[config.mk]
export PLATFORM = asap7
export DESIGN_NAME = ahb_mgr_if
export DESIGN_NICKNAME = d
export VERILOG_FILES = /design/src/rtl/ahb_mgr_if.sv
export SDC_FILE = /design/constraint.sdc
export NUM_CORES = 1
export LEC_CHECK = 0
export BUFFER_PORTS_ARGS = -buffer_cell BUFx2_ASAP7_75t_R
export CORE_MARGIN = 2.5
export CORE_UTILIZATION = 35
export CORNER = TC
export CTS_CLUSTER_SIZE = 12
export DETAILED_ROUTE_END_ITERATION = 10
export MAX_ROUTING_LAYER = M5
export PLACE_DENSITY = 0.64
export SYNTH_ARGS = -nofsm -noshare
export SYNTH_HDL_FRONTEND = slang
export SYNTH_SLANG_ARGS = --single-unit
[constraint.sdc]
# times in ps, capacitances in fF
create_clock -name hclk_i -period 360 [get_ports hclk_i]
set_input_delay 0 -clock hclk_i [delete_from_list [all_inputs] [get_ports hclk_i]]
set_output_delay 0 -clock hclk_i [all_outputs]
set_load 2 [all_outputs]
[src/rtl/ahb_mgr_if.sv]
// AHB-Lite manager bridge: turns single-word client requests into one SINGLE/NONSEQ
// word transfer at a time, with registered bus outputs and a one-cycle completion pulse.
module ahb_mgr_if #(
  parameter int AHB_ADDR_WIDTH    = 32,
  parameter int AHB_DATA_WIDTH    = 64,
  parameter int CLIENT_DATA_WIDTH = 32
) (
  input  logic                          hclk_i,
  input  logic                          hreset_i,
  input  logic                          m_req_i,
  input  logic                          m_req_is_wr_i,
  input  logic [AHB_ADDR_WIDTH-1:0]     m_addr_i,
  input  logic [CLIENT_DATA_WIDTH-1:0]  m_wr_data_i,
  output logic                          m_req_stall_o,
  output logic                          m_rd_ack_o,
  output logic [CLIENT_DATA_WIDTH-1:0]  m_rd_data_o,
  output logic                          m_wr_ack_o,
  output logic                          m_err_o,
  output logic [AHB_ADDR_WIDTH-1:0]     haddr_o,
  output logic [2:0]                    hburst_o,
  output logic [3:0]                    hprot_o,
  output logic [2:0]                    hsize_o,
  output logic [1:0]                    htrans_o,
  output logic                          hwrite_o,
  output logic [AHB_DATA_WIDTH-1:0]     hwdata_o,
  output logic [AHB_DATA_WIDTH/8-1:0]   hwstrb_o,
  input  logic [AHB_DATA_WIDTH-1:0]     hrdata_i,
  input  logic                          hready_i,
  input  logic                          hresp_i
);

  localparam int NLANES = AHB_DATA_WIDTH / CLIENT_DATA_WIDTH;
  localparam int LANE_W = (NLANES > 1) ? $clog2(NLANES) : 1;
  localparam logic [1:0] HTRANS_IDLE   = 2'b00;
  localparam logic [1:0] HTRANS_NONSEQ = 2'b10;

  typedef enum logic [2:0] {S_IDLE, S_ADDR, S_DATA, S_RESP, S_MERR} state_t;

  state_t                          r_state, w_next;
  logic [AHB_ADDR_WIDTH-1:0]       r_haddr;
  logic [1:0]                      r_htrans;
  logic                            r_hwrite;
  logic [AHB_DATA_WIDTH-1:0]       r_hwdata;
  logic [AHB_DATA_WIDTH/8-1:0]     r_hwstrb;
  logic [CLIENT_DATA_WIDTH-1:0]    r_wdata;
  logic [CLIENT_DATA_WIDTH-1:0]    r_rd_data;
  logic [LANE_W-1:0]               r_lane;
  logic                            r_is_wr;
  logic                            r_err;
  logic [LANE_W-1:0]               w_lane;
  logic [AHB_DATA_WIDTH/8-1:0]     w_strb;
  logic [CLIENT_DATA_WIDTH-1:0]    w_rd_lane;
  logic                            w_misaligned;
  logic                            w_ack;

  generate
    if (NLANES > 1) begin : g_lane
      assign w_lane = m_addr_i[LANE_W+1:2];
    end else begin : g_nolane
      assign w_lane = '0;
    end
  endgenerate

  assign w_misaligned = (m_addr_i[1:0] != 2'b00);

  always_comb begin
    w_strb    = '0;
    w_rd_lane = '0;
    for (int i = 0; i < NLANES; i++) begin
      if (r_lane == LANE_W'(i)) begin
        w_strb[4*i +: 4] = 4'hF;
        w_rd_lane        = hrdata_i[CLIENT_DATA_WIDTH*i +: CLIENT_DATA_WIDTH];
      end
    end
  end

  always_ff @(posedge hclk_i or posedge hreset_i) begin
    if (hreset_i) r_state <= S_IDLE;
    else          r_state <= w_next;
  end

  always_comb begin
    w_next = r_state;
    case (r_state)
      S_IDLE:  if (m_req_i) w_next = w_misaligned ? S_MERR : S_ADDR;
      S_ADDR:  if (hready_i) w_next = S_DATA;
      S_DATA:  if (hready_i) w_next = S_RESP;
      S_RESP:  w_next = S_IDLE;
      S_MERR:  w_next = S_IDLE;
      default: w_next = S_IDLE;
    endcase
  end

  always_ff @(posedge hclk_i or posedge hreset_i) begin
    if (hreset_i) begin
      r_haddr   <= '0;
      r_htrans  <= HTRANS_IDLE;
      r_hwrite  <= 1'b0;
      r_hwdata  <= '0;
      r_hwstrb  <= '0;
      r_wdata   <= '0;
      r_rd_data <= '0;
      r_lane    <= '0;
      r_is_wr   <= 1'b0;
      r_err     <= 1'b0;
    end else begin
      case (r_state)
        S_IDLE: if (m_req_i) begin
          r_is_wr <= m_req_is_wr_i;
          if (w_misaligned) begin
            r_err <= 1'b1;
            if (!m_req_is_wr_i) r_rd_data <= '0;
          end else begin
            r_err    <= 1'b0;
            r_haddr  <= m_addr_i;
            r_htrans <= HTRANS_NONSEQ;
            r_hwrite <= m_req_is_wr_i;
            r_wdata  <= m_wr_data_i;
            r_lane   <= w_lane;
          end
        end
        S_ADDR: if (hready_i) begin
          r_htrans <= HTRANS_IDLE;
          r_hwdata <= {NLANES{r_wdata}};
          r_hwstrb <= w_strb;
        end
        // hresp_i is only meaningful together with hready_i, which also skips the
        // first cycle of a two-cycle ERROR response.
        S_DATA: if (hready_i) begin
          r_hwstrb <= '0;
          r_err    <= hresp_i;
          if (!r_is_wr) r_rd_data <= hresp_i ? '0 : w_rd_lane;
        end
        default: ;
      endcase
    end
  end

  assign w_ack         = (r_state == S_RESP) || (r_state == S_MERR);
  assign m_req_stall_o = (r_state != S_IDLE);
  assign m_rd_ack_o    = w_ack && !r_is_wr;
  assign m_wr_ack_o    = w_ack && r_is_wr;
  assign m_err_o       = w_ack && r_err;
  assign m_rd_data_o   = r_rd_data;

  assign haddr_o  = r_haddr;
  assign htrans_o = r_htrans;
  assign hwrite_o = r_hwrite;
  assign hwdata_o = r_hwdata;
  assign hwstrb_o = r_hwstrb;
  assign hburst_o = 3'b000;
  assign hprot_o  = 4'b0011;
  assign hsize_o  = 3'b010;

endmodule
==> impl_results.md, run 1 <==
* Status: completed
* Area share of the largest cell type after synthesis at 0.490
* Share of the clock period used by the worst path at 0.896
* Post-DR wirelength/cell at 2.02 µm
* Drt first pass iters at 4
* DRC viols at 0
* ANT nets after route at 0
* Hpwl dp at 2.23 mm
* Num CTS Buffers at 17
* Post-DR vias/cell at 5.77
* Synth top area cells: DFFASRHQNx1 (49%), OA21x2 (13%), NAND2x1 (8.1%), AO31x2 (7.3%), AND2x2 (5.6%)
* Max-cap violations at 0
* CP Capture Type: flop
* Grt ovf at 0
* IO Pins at 287
* Synth Warn # at 1
* CP Launch Type: flop
* First-pass GRT wire length at 4.66 mm
* NetSw at 1.11 mW
* Max VDD drop at 5.39 mV
* Seq pwr share at 0.311
* Total power at 3.04 mW
* Final Skew at 5.91 ps
* Ys async rst share at 1.00
* Fmax at 3.10 GHz
* Fin crit period at 323 ps
* Row count at 63
* Post-CTS Hold Buffers at 248
* Die extent in x at 22.4 µm
* Fill count at 1,422
* Largest net degree at the start of global routing at 64
* Die area at 502 µm²
* Combinational Power Share at 0.544
* Sequential fraction of the synthesis area at 0.490
* Commonest cells after routing, fill and taps aside: BUFx2 (651), TIEHIx1 (140), DFFASRHQNx1 (137)
* Cells after Synth at 733
* Final Routed Wirelength at 3.26 mm
* Share of layout cells above drive strength 1 at 0.634
* Slew @ Worst Pin at 139 ps
* Nets at 1,607
* Worst-Skew Late Latency at 86 ps
* M3 usage at 0.141
* Via count at 9,293
* Commonest non-fill, non-tap cell in the layout: BUFx2
* Hold slack at 4.43 ps
* Syn_area_per_cell at 0.145 µm²
* Final Max Tran Viols at 0
* Crit Path Class: flop to flop
* Busiest grt layer: M2
* Area of the multi-input gates at 41.7 µm²
* Grt M2 use at 0.143
* Clock Path Buffers at 2
* Worst-path clk slew at 18 ps
* P&R area growth vs syn at 54.3%
* Port Buffers at 275
* DP Cell Count at 1,203
* Register area at 51.9 µm²
* DRT iter0 DRCs at 223
* Static Leakage at 123 nW
* CTS Root Cell: BUFx4
* CP Launch Point: r_state[1]
* R2r startpoint: r_state[1]
* Switching Fraction at 0.366
* Count of cell types in the netlist at 26
* H-tree levels at 4
* Seq cells post-synth at 137
* Final setup TNS at 0 ps
* RSZ-0062 raised after global routing: no
* Commonest register cell after synthesis: DFFASRHQNx1
* Final setup fails at 0
* GRT Total Usage at 0.0951
* Die height at 22.4 µm
* Type of the worst min-delay path: primary input to flop
* M4 Use GR at 0.0462
* PD cells at 18,600 mW/mm²
* Routability cong. at 0.589
* Clock power share at 0.145
* Synthesized area at 106 µm²
* Pint at 1.92 mW
* Post-CTS Setup Inserts at 0
* Fin. Hold Viols at 0
* Min-delay src: m_addr_i[29]
* Final cell count without fillers at 1,611
* CP arrival at 389 ps
* Worst rel slew slack at 0.567
* Worst-path maximum fanout at 23
* Diode count at 0
* TritonCTS clock tree: built
* Worst endpoint required time at 427 ps
* Cell taking the most area after synthesis: DFFASRHQNx1
* Core area at 295 µm²
* Starting density of the core at 0.359
* Vias in the first global route at 8,314
* Num Clock Sinks at 137
[metrics by stage]
stage                     worst slack [ps]  instance area (µm²)  utilization
after floorplan                        109                  112            -
after global placement                55.8                  131        0.443
after detailed placement              52.1                  131        0.443
after CTS                             43.1                  154        0.523
after global routing                  29.6                  164        0.555
final                                 37.4                  164        0.555
[power groups by stage]
stage               Clock [mW]  Combinational (mW)  Sequential [mW]
global route             0.462                1.74            0.954
global placement             0                1.43            0.950
CTS                      0.447                1.61            0.942
floorplan                    0                1.13            0.933
finish                   0.441                1.65            0.943
detailed placement           0                1.44            0.950
[cell type report]
class,count,area share
clock inverter,11,0.00900
tie,148,0.0396
timing repair buffer,670,0.303
tap,126,0.0225
clock buffer,20,0.0240
sequential,137,0.317
multi-input combinational,392,0.255
inverter,107,0.0290
[routing by layer]
| layer | routed length, µm | up-vias |
|---|---|---|
| M7 | 0 | - |
| M6 | 0 | 0 |
| M5 | 227 | 0 |
| M4 | 420 | 191 |
| M3 | 1540 | 600 |
| M2 | 1070 | 4908 |
| M1 | - | 3594 |
[Yosys cell counts (2+ instances only)]
cell type and count:
AND2x2 68, OA211x2 2, DFFASRHQNx1 137, OR3x1 3, INVx1 106, AND3x1 3
AO31x2 33, NOR2x1 5, BUFx6f 3, OA21x2 131, AND4x2 2, NAND2x1 98
BUFx4f 4, BUFx3 14, BUFx2 74, OAI21x1 4, AO21x1 37
[registers in the layout, summed over array words and instances, names as in the netlist]
| name | cells |
|---|---|
| m_rd_data_o | 32 |
| r_state | 3 |
| hwrite_o | 1 |
| r_is_wr | 1 |
| hwdata_o | 32 |
| haddr_o | 32 |
| r_wdata | 32 |
| r_err | 1 |
| htrans_o | 1 |
| hwstrb_o | 2 |
[cells by family after synthesis]
logic type / Yosys count / synth area share
AND/OR/NAND/NOR: 184 / 0.157
buffers and inverters: 202 / 0.115
flip-flops: 137 / 0.490
AO/OA/AOI/OAI: 208 / 0.237
other: 2 / 0.000825
[worst paths after layout]
path / end / slack [ps] / cells past startpoint
worst max-delay path: haddr_o[12] / 37 / 7
worst min-delay path: haddr_o[29] / 4 / 6
worst max register to register: haddr_o[12] / 37 / 7
worst min register to register: hwdata_o[49] / 67 / 2
max in group asynchronous: haddr_o[1] / 277 / 7
min in group asynchronous: r_wdata[14] / 13 / 7
[critical path, cell delays in order, from the launching register on]
cell	delay, ps
DFFASRHQNx1	99
AND3x4	49
NAND3x1	14
BUFx6f	29
BUFx3	43
NAND2x1	19
OA21x2	24
BUFx2	18
(Power assumes the default switching activity.)
==> run 2: changes to the inputs <==
--- a/config.mk
+++ b/config.mk
@@ -11,6 +11,7 @@
 export CORNER = TC
 export CTS_CLUSTER_SIZE = 12
 export DETAILED_ROUTE_END_ITERATION = 10
+export GPL_TIMING_DRIVEN = 0
 export MAX_ROUTING_LAYER = M5
 export PLACE_DENSITY = 0.64
 export SYNTH_ARGS = -nofsm -noshare
==> run 2 against run 1 <==
Net effect:
- via count increased by 2.8%
- largest power group unchanged
- largest cell class is now non-clock buffers
- combinational power increased by 7%
- sequential cell count unchanged
- maximum frequency increased by 3.4%
- register-to-register slack improved by 21 ps
- highest routed layer unchanged
- final area increased by 4.3%
- worst hold slack got worse by 0.66 ps
==> impl_results.md, run 2 (synthesis results as in run 1) <==
* Status: completed (unchanged)
* Hold depth at 6 (unchanged)
* Commonest non-fill, non-tap cell in the layout: BUFx2 (unchanged)
* Routability cong. at 0.585 (was 0.589)
* Largest net degree at the start of global routing at 58 (was 64)
* TritonCTS clock tree: built (unchanged)
* Commonest cells after routing, fill and taps aside: BUFx2 (719), TIEHIx1 (140), DFFASRHQNx1 (137) (was BUFx2 (651), TIEHIx1 (140), DFFASRHQNx1 (137))
* Most frequent CP cell: BUFx2
* Hold slack at 3.77 ps (was 4.43 ps)
* NetSw at 1.16 mW (was 1.11 mW)
* Pint at 2.00 mW (was 1.92 mW)
* IO Pins at 287 (unchanged)
* Post-CTS Hold Buffers at 263 (was 248)
* Max VDD drop at 6.28 mV (was 5.39 mV)
* Nets at 1,678 (was 1,607)
* R2r startpoint: r_state[2] (was r_state[1])
* DP Area at 137 µm² (was 131 µm²)
* Clock Path Buffers at 2 (unchanged)
* R2r endpoint: haddr_o[10] (was haddr_o[12])
* Combinational Power Share at 0.559 (was 0.544)
* Hpwl dp at 2.39 mm (was 2.23 mm)
* Vias in the first global route at 8,642 (was 8,314)
* Post-route worst setup slack at 47.9 ps (was 37.4 ps)
* GRT Total Usage at 0.0989 (was 0.0951)
* Min-delay src: m_addr_i[18] (was m_addr_i[29])
* First-pass GRT wire length at 4.83 mm (was 4.66 mm)
* Via count at 9,552 (was 9,293)
* Fin. Hold Viols at 0 (unchanged)
* Num CTS Buffers at 17 (unchanged)
* Final setup fails at 0 (unchanged)
* Num Clock Sinks at 137 (unchanged)
* Share of layout cells above drive strength 1 at 0.651 (was 0.634)
* Post-DR vias/cell at 5.68 (was 5.77)
* CP peak stage delay at 87 ps (was 99 ps)
* H-tree levels at 4 (unchanged)
* CP Launch Type: flop (unchanged)
* Share of the clock period used by the worst path at 0.867 (was 0.896)
* CP arrival at 312 ps (was 389 ps)
* Die extent in x at 22.4 µm (unchanged)
* Core area at 295 µm² (unchanged)
* Static Leakage at 131 nW (was 123 nW)
* Clock power share at 0.144 (was 0.145)
* End of the worst hold path: haddr_o[18] (was haddr_o[29])
* Fmax at 3.20 GHz (was 3.10 GHz)
* Post-CTS Setup Inserts at 0 (unchanged)
* Die height at 22.4 µm (unchanged)
* Starting density of the core at 0.359 (unchanged)
* Final Max Tran Viols at 0 (unchanged)
* FF-to-FF path depth at 6 (was 7)
* CP cell instances: INVx1 > BUFx2 > BUFx2 > BUFx2 (was AND3x4 > NAND3x1 > BUFx6f > BUFx3 > NAND2x1 > OA21x2 > BUFx2)
* Worst-path maximum fanout at 10 (was 23)
* Final setup TNS at 0 ps (unchanged)
* Cts repair resizes at 0
* Diode count at 0 (unchanged)
* Max-cap violations at 0 (unchanged)
* ANT nets after route at 0 (unchanged)
* Final Routed Wirelength at 3.37 mm (was 3.26 mm)
* Switching Fraction at 0.368 (was 0.366)
* Drt first pass iters at 4 (unchanged)
* P&R area growth vs syn at 61.0% (was 54.3%)
* Final Instance Area at 171 µm² (was 164 µm²)
* Post-DR wirelength/cell at 2.00 µm (was 2.02 µm)
* Worst-path clk slew at 19 ps (was 18 ps)
* R2R setup slack at 59 ps (was 37 ps)
* Total power at 3.16 mW (was 3.04 mW)
* Slew @ Worst Pin at 154 ps (was 139 ps)
* DP Cell Count at 1,281 (was 1,203)
* Crit Path Class: flop to output pin (was flop to flop)
* Type of the worst min-delay path: primary input to flop (unchanged)
* Seq pwr share at 0.297 (was 0.311)
* Grt ovf at 0 (unchanged)
* Post-layout util at 0.579 (was 0.555)
* CP Capture Type: output pin (was flop)
* Worst endpoint required time at 360 ps (was 427 ps)
* Worst-Skew Late Latency at 85 ps (was 86 ps)
* RSZ-0062 raised after global routing: no (unchanged)
* PD cells at 18,500 mW/mm² (was 18,600 mW/mm²)
* Final cell count without fillers at 1,683 (was 1,611)
* CTS Root Cell: BUFx4 (unchanged)
* Port Buffers at 274 (was 275)
* Row count at 63 (unchanged)
* Fin crit period at 312 ps (was 323 ps)
* DRT iter0 DRCs at 158 (was 223)
* DRC viols at 0 (unchanged)
* Max stage delay cell, worst path: DFFASRHQNx1 (unchanged)
* Final Skew at 5.77 ps (was 5.91 ps)
* Worst rel slew slack at 0.518 (was 0.567)
* Pre-CTS setup slack at 77.4 ps (was 52.1 ps)
* Die area at 502 µm² (unchanged)
## run 2: cell count changes in the layout (fill, tap and decap cells not counted), sizes merged
cell / delta
BUF: +70
CKINVDC: +6
INV: -4
## run 2: worst max path at each step
stage                         to  slack (ps)  cells past startpoint        from
CTS                   haddr_o[2]          48                      4  haddr_o[2]
floorplan            haddr_o[10]         109                      5  r_state[2]
global placement    hwdata_o[54]          78                      5  r_state[0]
detailed placement  hwdata_o[54]          77                      5  r_state[0]
finish                haddr_o[2]          48                      4  haddr_o[2]
global route          haddr_o[2]          35                      4  haddr_o[2]
## run 2: final cells by class
cell class / count / area (µm²)
buffer: 95 / 7.52
clock buffer: 19 / 3.65
clock inverter: 13 / 3.11
fill: 1484 / 124
inverter: 107 / 4.74
multi-input combinational: 392 / 41.7
sequential: 137 / 51.9
tap: 126 / 3.67
tie: 148 / 6.47
timing repair buffer: 646 / 47.8
## run 2: critical path: cells and delay by family (launching register included)
family,cells,cell delay (ps)
buffers and inverters,4,135
DFF,1,87
## run 2: power by group through the flow
stage	Combinational [mW]	Sequential [mW]	Clock (mW)
finish	1.77	0.937	0.455
global route	1.86	0.949	0.474
CTS	1.73	0.936	0.460
detailed placement	1.55	0.945	0
global placement	1.54	0.948	0
floorplan	1.13	0.933	0
## run 2: routing by layer
metal  wire length (µm)  share of wire  up-vias  GRT usage
M4                  417           0.12      185     0.0419
M5                  232          0.069        0     0.0323
M7                    0              0        -          -
M3                 1570           0.46      599      0.148
M1                    -              -     3738          -
M6                    0              0        0          -
M2                 1160           0.34     5030      0.151
==> run 3: changes to the inputs <==
--- a/config.mk
+++ b/config.mk
@@ -11,8 +11,6 @@
 export CORNER = TC
 export CTS_CLUSTER_SIZE = 12
 export DETAILED_ROUTE_END_ITERATION = 10
-export GPL_TIMING_DRIVEN = 0
-export MAX_ROUTING_LAYER = M5
 export PLACE_DENSITY = 0.64
 export SYNTH_ARGS = -nofsm -noshare
 export SYNTH_HDL_FRONTEND = slang
==> run 3 against run 2 <==
Net effect:
- final cell count shrank 4.2%
- first-iteration DRC count rose by 13%
- final area shrank 4.3%
- power fell by 4.2%
- register-to-register slack got worse by 36 ps
- combinational power fell by 7%
- critical endpoint is now r_wdata[27]
- routed wire length shrank 3.2%
- largest cell class is now flip-flops and latches
- clock power shrank 5.5%
- maximum frequency is 7.5% lower
- clock skew fell by 0.51 ps
- utilization shrank 2.5 points
==> impl_results.md, run 3 (synthesis results as in run 1) <==
* Busiest grt layer: M3 (was M2)
* M4 Use GR at 0.0453 (was 0.0419)
* Die area at 502 µm² (unchanged)
* Port Buffers at 275 (was 274)
* Crit Path Class: flop to flop (was flop to output pin)
* GRT Total Usage at 0.0728 (was 0.0989)
* CP Capture Type: flop (was output pin)
* Final setup fails at 0 (unchanged)
* IO Pins at 287 (unchanged)
* Commonest cells after routing, fill and taps aside: BUFx2 (659), TIEHIx1 (140), DFFASRHQNx1 (137) (was BUFx2 (719), TIEHIx1 (140), DFFASRHQNx1 (137))
* Worst-path maximum fanout at 59 (was 10)
* Fmax at 2.96 GHz (was 3.20 GHz)
* H-tree levels at 4 (unchanged)
* Routed length on M4 at 440 µm (was 417 µm)
* Post-CTS Setup Inserts at 0 (unchanged)
* Slew @ Worst Pin at 137 ps (was 154 ps)
* P&R area growth vs syn at 54.2% (was 61.0%)
* ANT nets after route at 0 (unchanged)
* CP Launch Type: flop (unchanged)
* Max-cap violations at 0 (unchanged)
* Final setup TNS at 0 ps (unchanged)
* DRC viols at 0 (unchanged)
* Fin crit period at 337 ps (was 312 ps)
* Worst-path clk slew at 19 ps (about the same)
* Fin. Hold Viols at 0 (unchanged)
* DRT iter0 DRCs at 179 (was 158)
* Starting density of the core at 0.359 (unchanged)
* First-pass GRT wire length at 4.64 mm (was 4.83 mm)
* Status: completed (unchanged)
* Worst endpoint required time at 424 ps (was 360 ps)
* Num Clock Sinks at 137 (unchanged)
* M3 routed wirelength at 1.51 mm (was 1.57 mm)
* Core area at 295 µm² (unchanged)
* PD cells at 18,500 mW/mm² (about the same)
* CP arrival at 402 ps (was 312 ps)
* Num CTS Buffers at 17 (unchanged)
* Die height at 22.4 µm (unchanged)
* WL M2 at 1.07 mm (was 1.16 mm)
* Type of the worst min-delay path: primary input to flop (unchanged)
* Worst rel slew slack at 0.571 (was 0.518)
* Routability cong. at 0.538 (was 0.585)
* Commonest non-fill, non-tap cell in the layout: BUFx2 (unchanged)
* Clock Path Buffers at 2 (unchanged)
* TritonCTS clock tree: built (unchanged)
* Hpwl dp at 2.22 mm (was 2.39 mm)
* Worst-Skew Late Latency at 85 ps (about the same)
* Nets at 1,608 (was 1,678)
* Vias in the first global route at 8,388 (was 8,642)
* Post-CTS Hold Buffers at 249 (was 263)
* CTS Root Cell: BUFx4 (unchanged)
* Largest net degree at the start of global routing at 65 (was 58)
* Post-DR vias/cell at 5.81 (was 5.68)
* Final Max Tran Viols at 0 (unchanged)
* Final Routed Wirelength at 3.26 mm (was 3.37 mm)
* Share of layout cells above drive strength 1 at 0.635 (was 0.651)
* Via count at 9,375 (was 9,552)
* Diode count at 0 (unchanged)
* Hold slack at 4.33 ps (was 3.77 ps)
* Max VDD drop at 5.55 mV (was 6.28 mV)
* Share of the clock period used by the worst path at 0.937 (was 0.867)
* Drt first pass iters at 4 (unchanged)
* Grt ovf at 0 (unchanged)
* Row count at 63 (unchanged)
* Die extent in x at 22.4 µm (unchanged)
* RSZ-0062 raised after global routing: no (unchanged)
* Post-DR wirelength/cell at 2.02 µm (was 2.00 µm)
* Grt M2 use at 0.138 (was 0.151)
* Final Skew at 5.26 ps (was 5.77 ps)
* M3 usage at 0.139 (was 0.148)
* Static Leakage at 123 nW (was 131 nW)
## run 3: cell types whose count changed in the layout (fill, tap and decap cells not counted), sizes merged
cell / previous run / this run
BUF: 760 / 691
INV: 112 / 118
CKINVDC: 8 / 1
## run 3: per-stage QoR
| stage | util | setup slack, ps | area, µm² | cells | power [mW] |
|---|---|---|---|---|---|
| finish | 0.554 | 22.6 | 163 | 1613 | 3.02 |
| global route | 0.554 | 20.1 | 163 | 1613 | 3.14 |
| CTS | 0.521 | 36.4 | 154 | 1479 | 2.99 |
| detailed placement | 0.442 | 52.8 | 130 | 1198 | 2.39 |
| global placement | 0.442 | 54.3 | 130 | 1198 | 2.37 |
| floorplan | - | 109 | 112 | 879 | 2.07 |
## run 3: metal layers
metal / vias to the layer above / part of all wire
M7: - / 0
M6: 0 / 0
M5: 0 / 0.074
M4: 179 / 0.13
M3: 660 / 0.46
M2: 4939 / 0.33
M1: 3597 / -
## run 3: cell type report
cell class | instances | area [µm²]
fillers | 1427 | 131
flip-flops and latches | 137 | 51.9
repair buffers | 671 | 49.8
multi-input cells | 392 | 41.7
tie cells | 148 | 6.47
inverters | 107 | 4.74
clock buffers | 20 | 3.69
well taps | 126 | 3.67
clock inverters | 12 | 1.34
## run 3: worst max-delay path: stages (launching register included)
cell and delay [ps]:
DFFASRHQNx1 98, AND3x4 51, NAND3x1 37, BUFx10 45, OA21x2 38, BUFx2 18
## run 3: final timing paths
kind	cells past startpoint	slack, ps	start	endpoint
setup / recovery	5	23	r_state[1]	r_wdata[27]
max in group asynchronous	7	280	hreset_i	m_rd_data_o[0]
min in group asynchronous	7	11	hreset_i	r_wdata[12]
hold / removal	6	4	m_addr_i[9]	haddr_o[9]
setup reg to reg	5	23	r_state[1]	r_wdata[27]
hold reg to reg	2	68	r_wdata[27]	hwdata_o[59]
## run 3: where the power goes
part           leakage (nW)  internal, mW  switching (mW)
Clock                  6.78         0.227           0.203
Sequential             25.6         0.806           0.137
Combinational          90.5         0.879           0.774
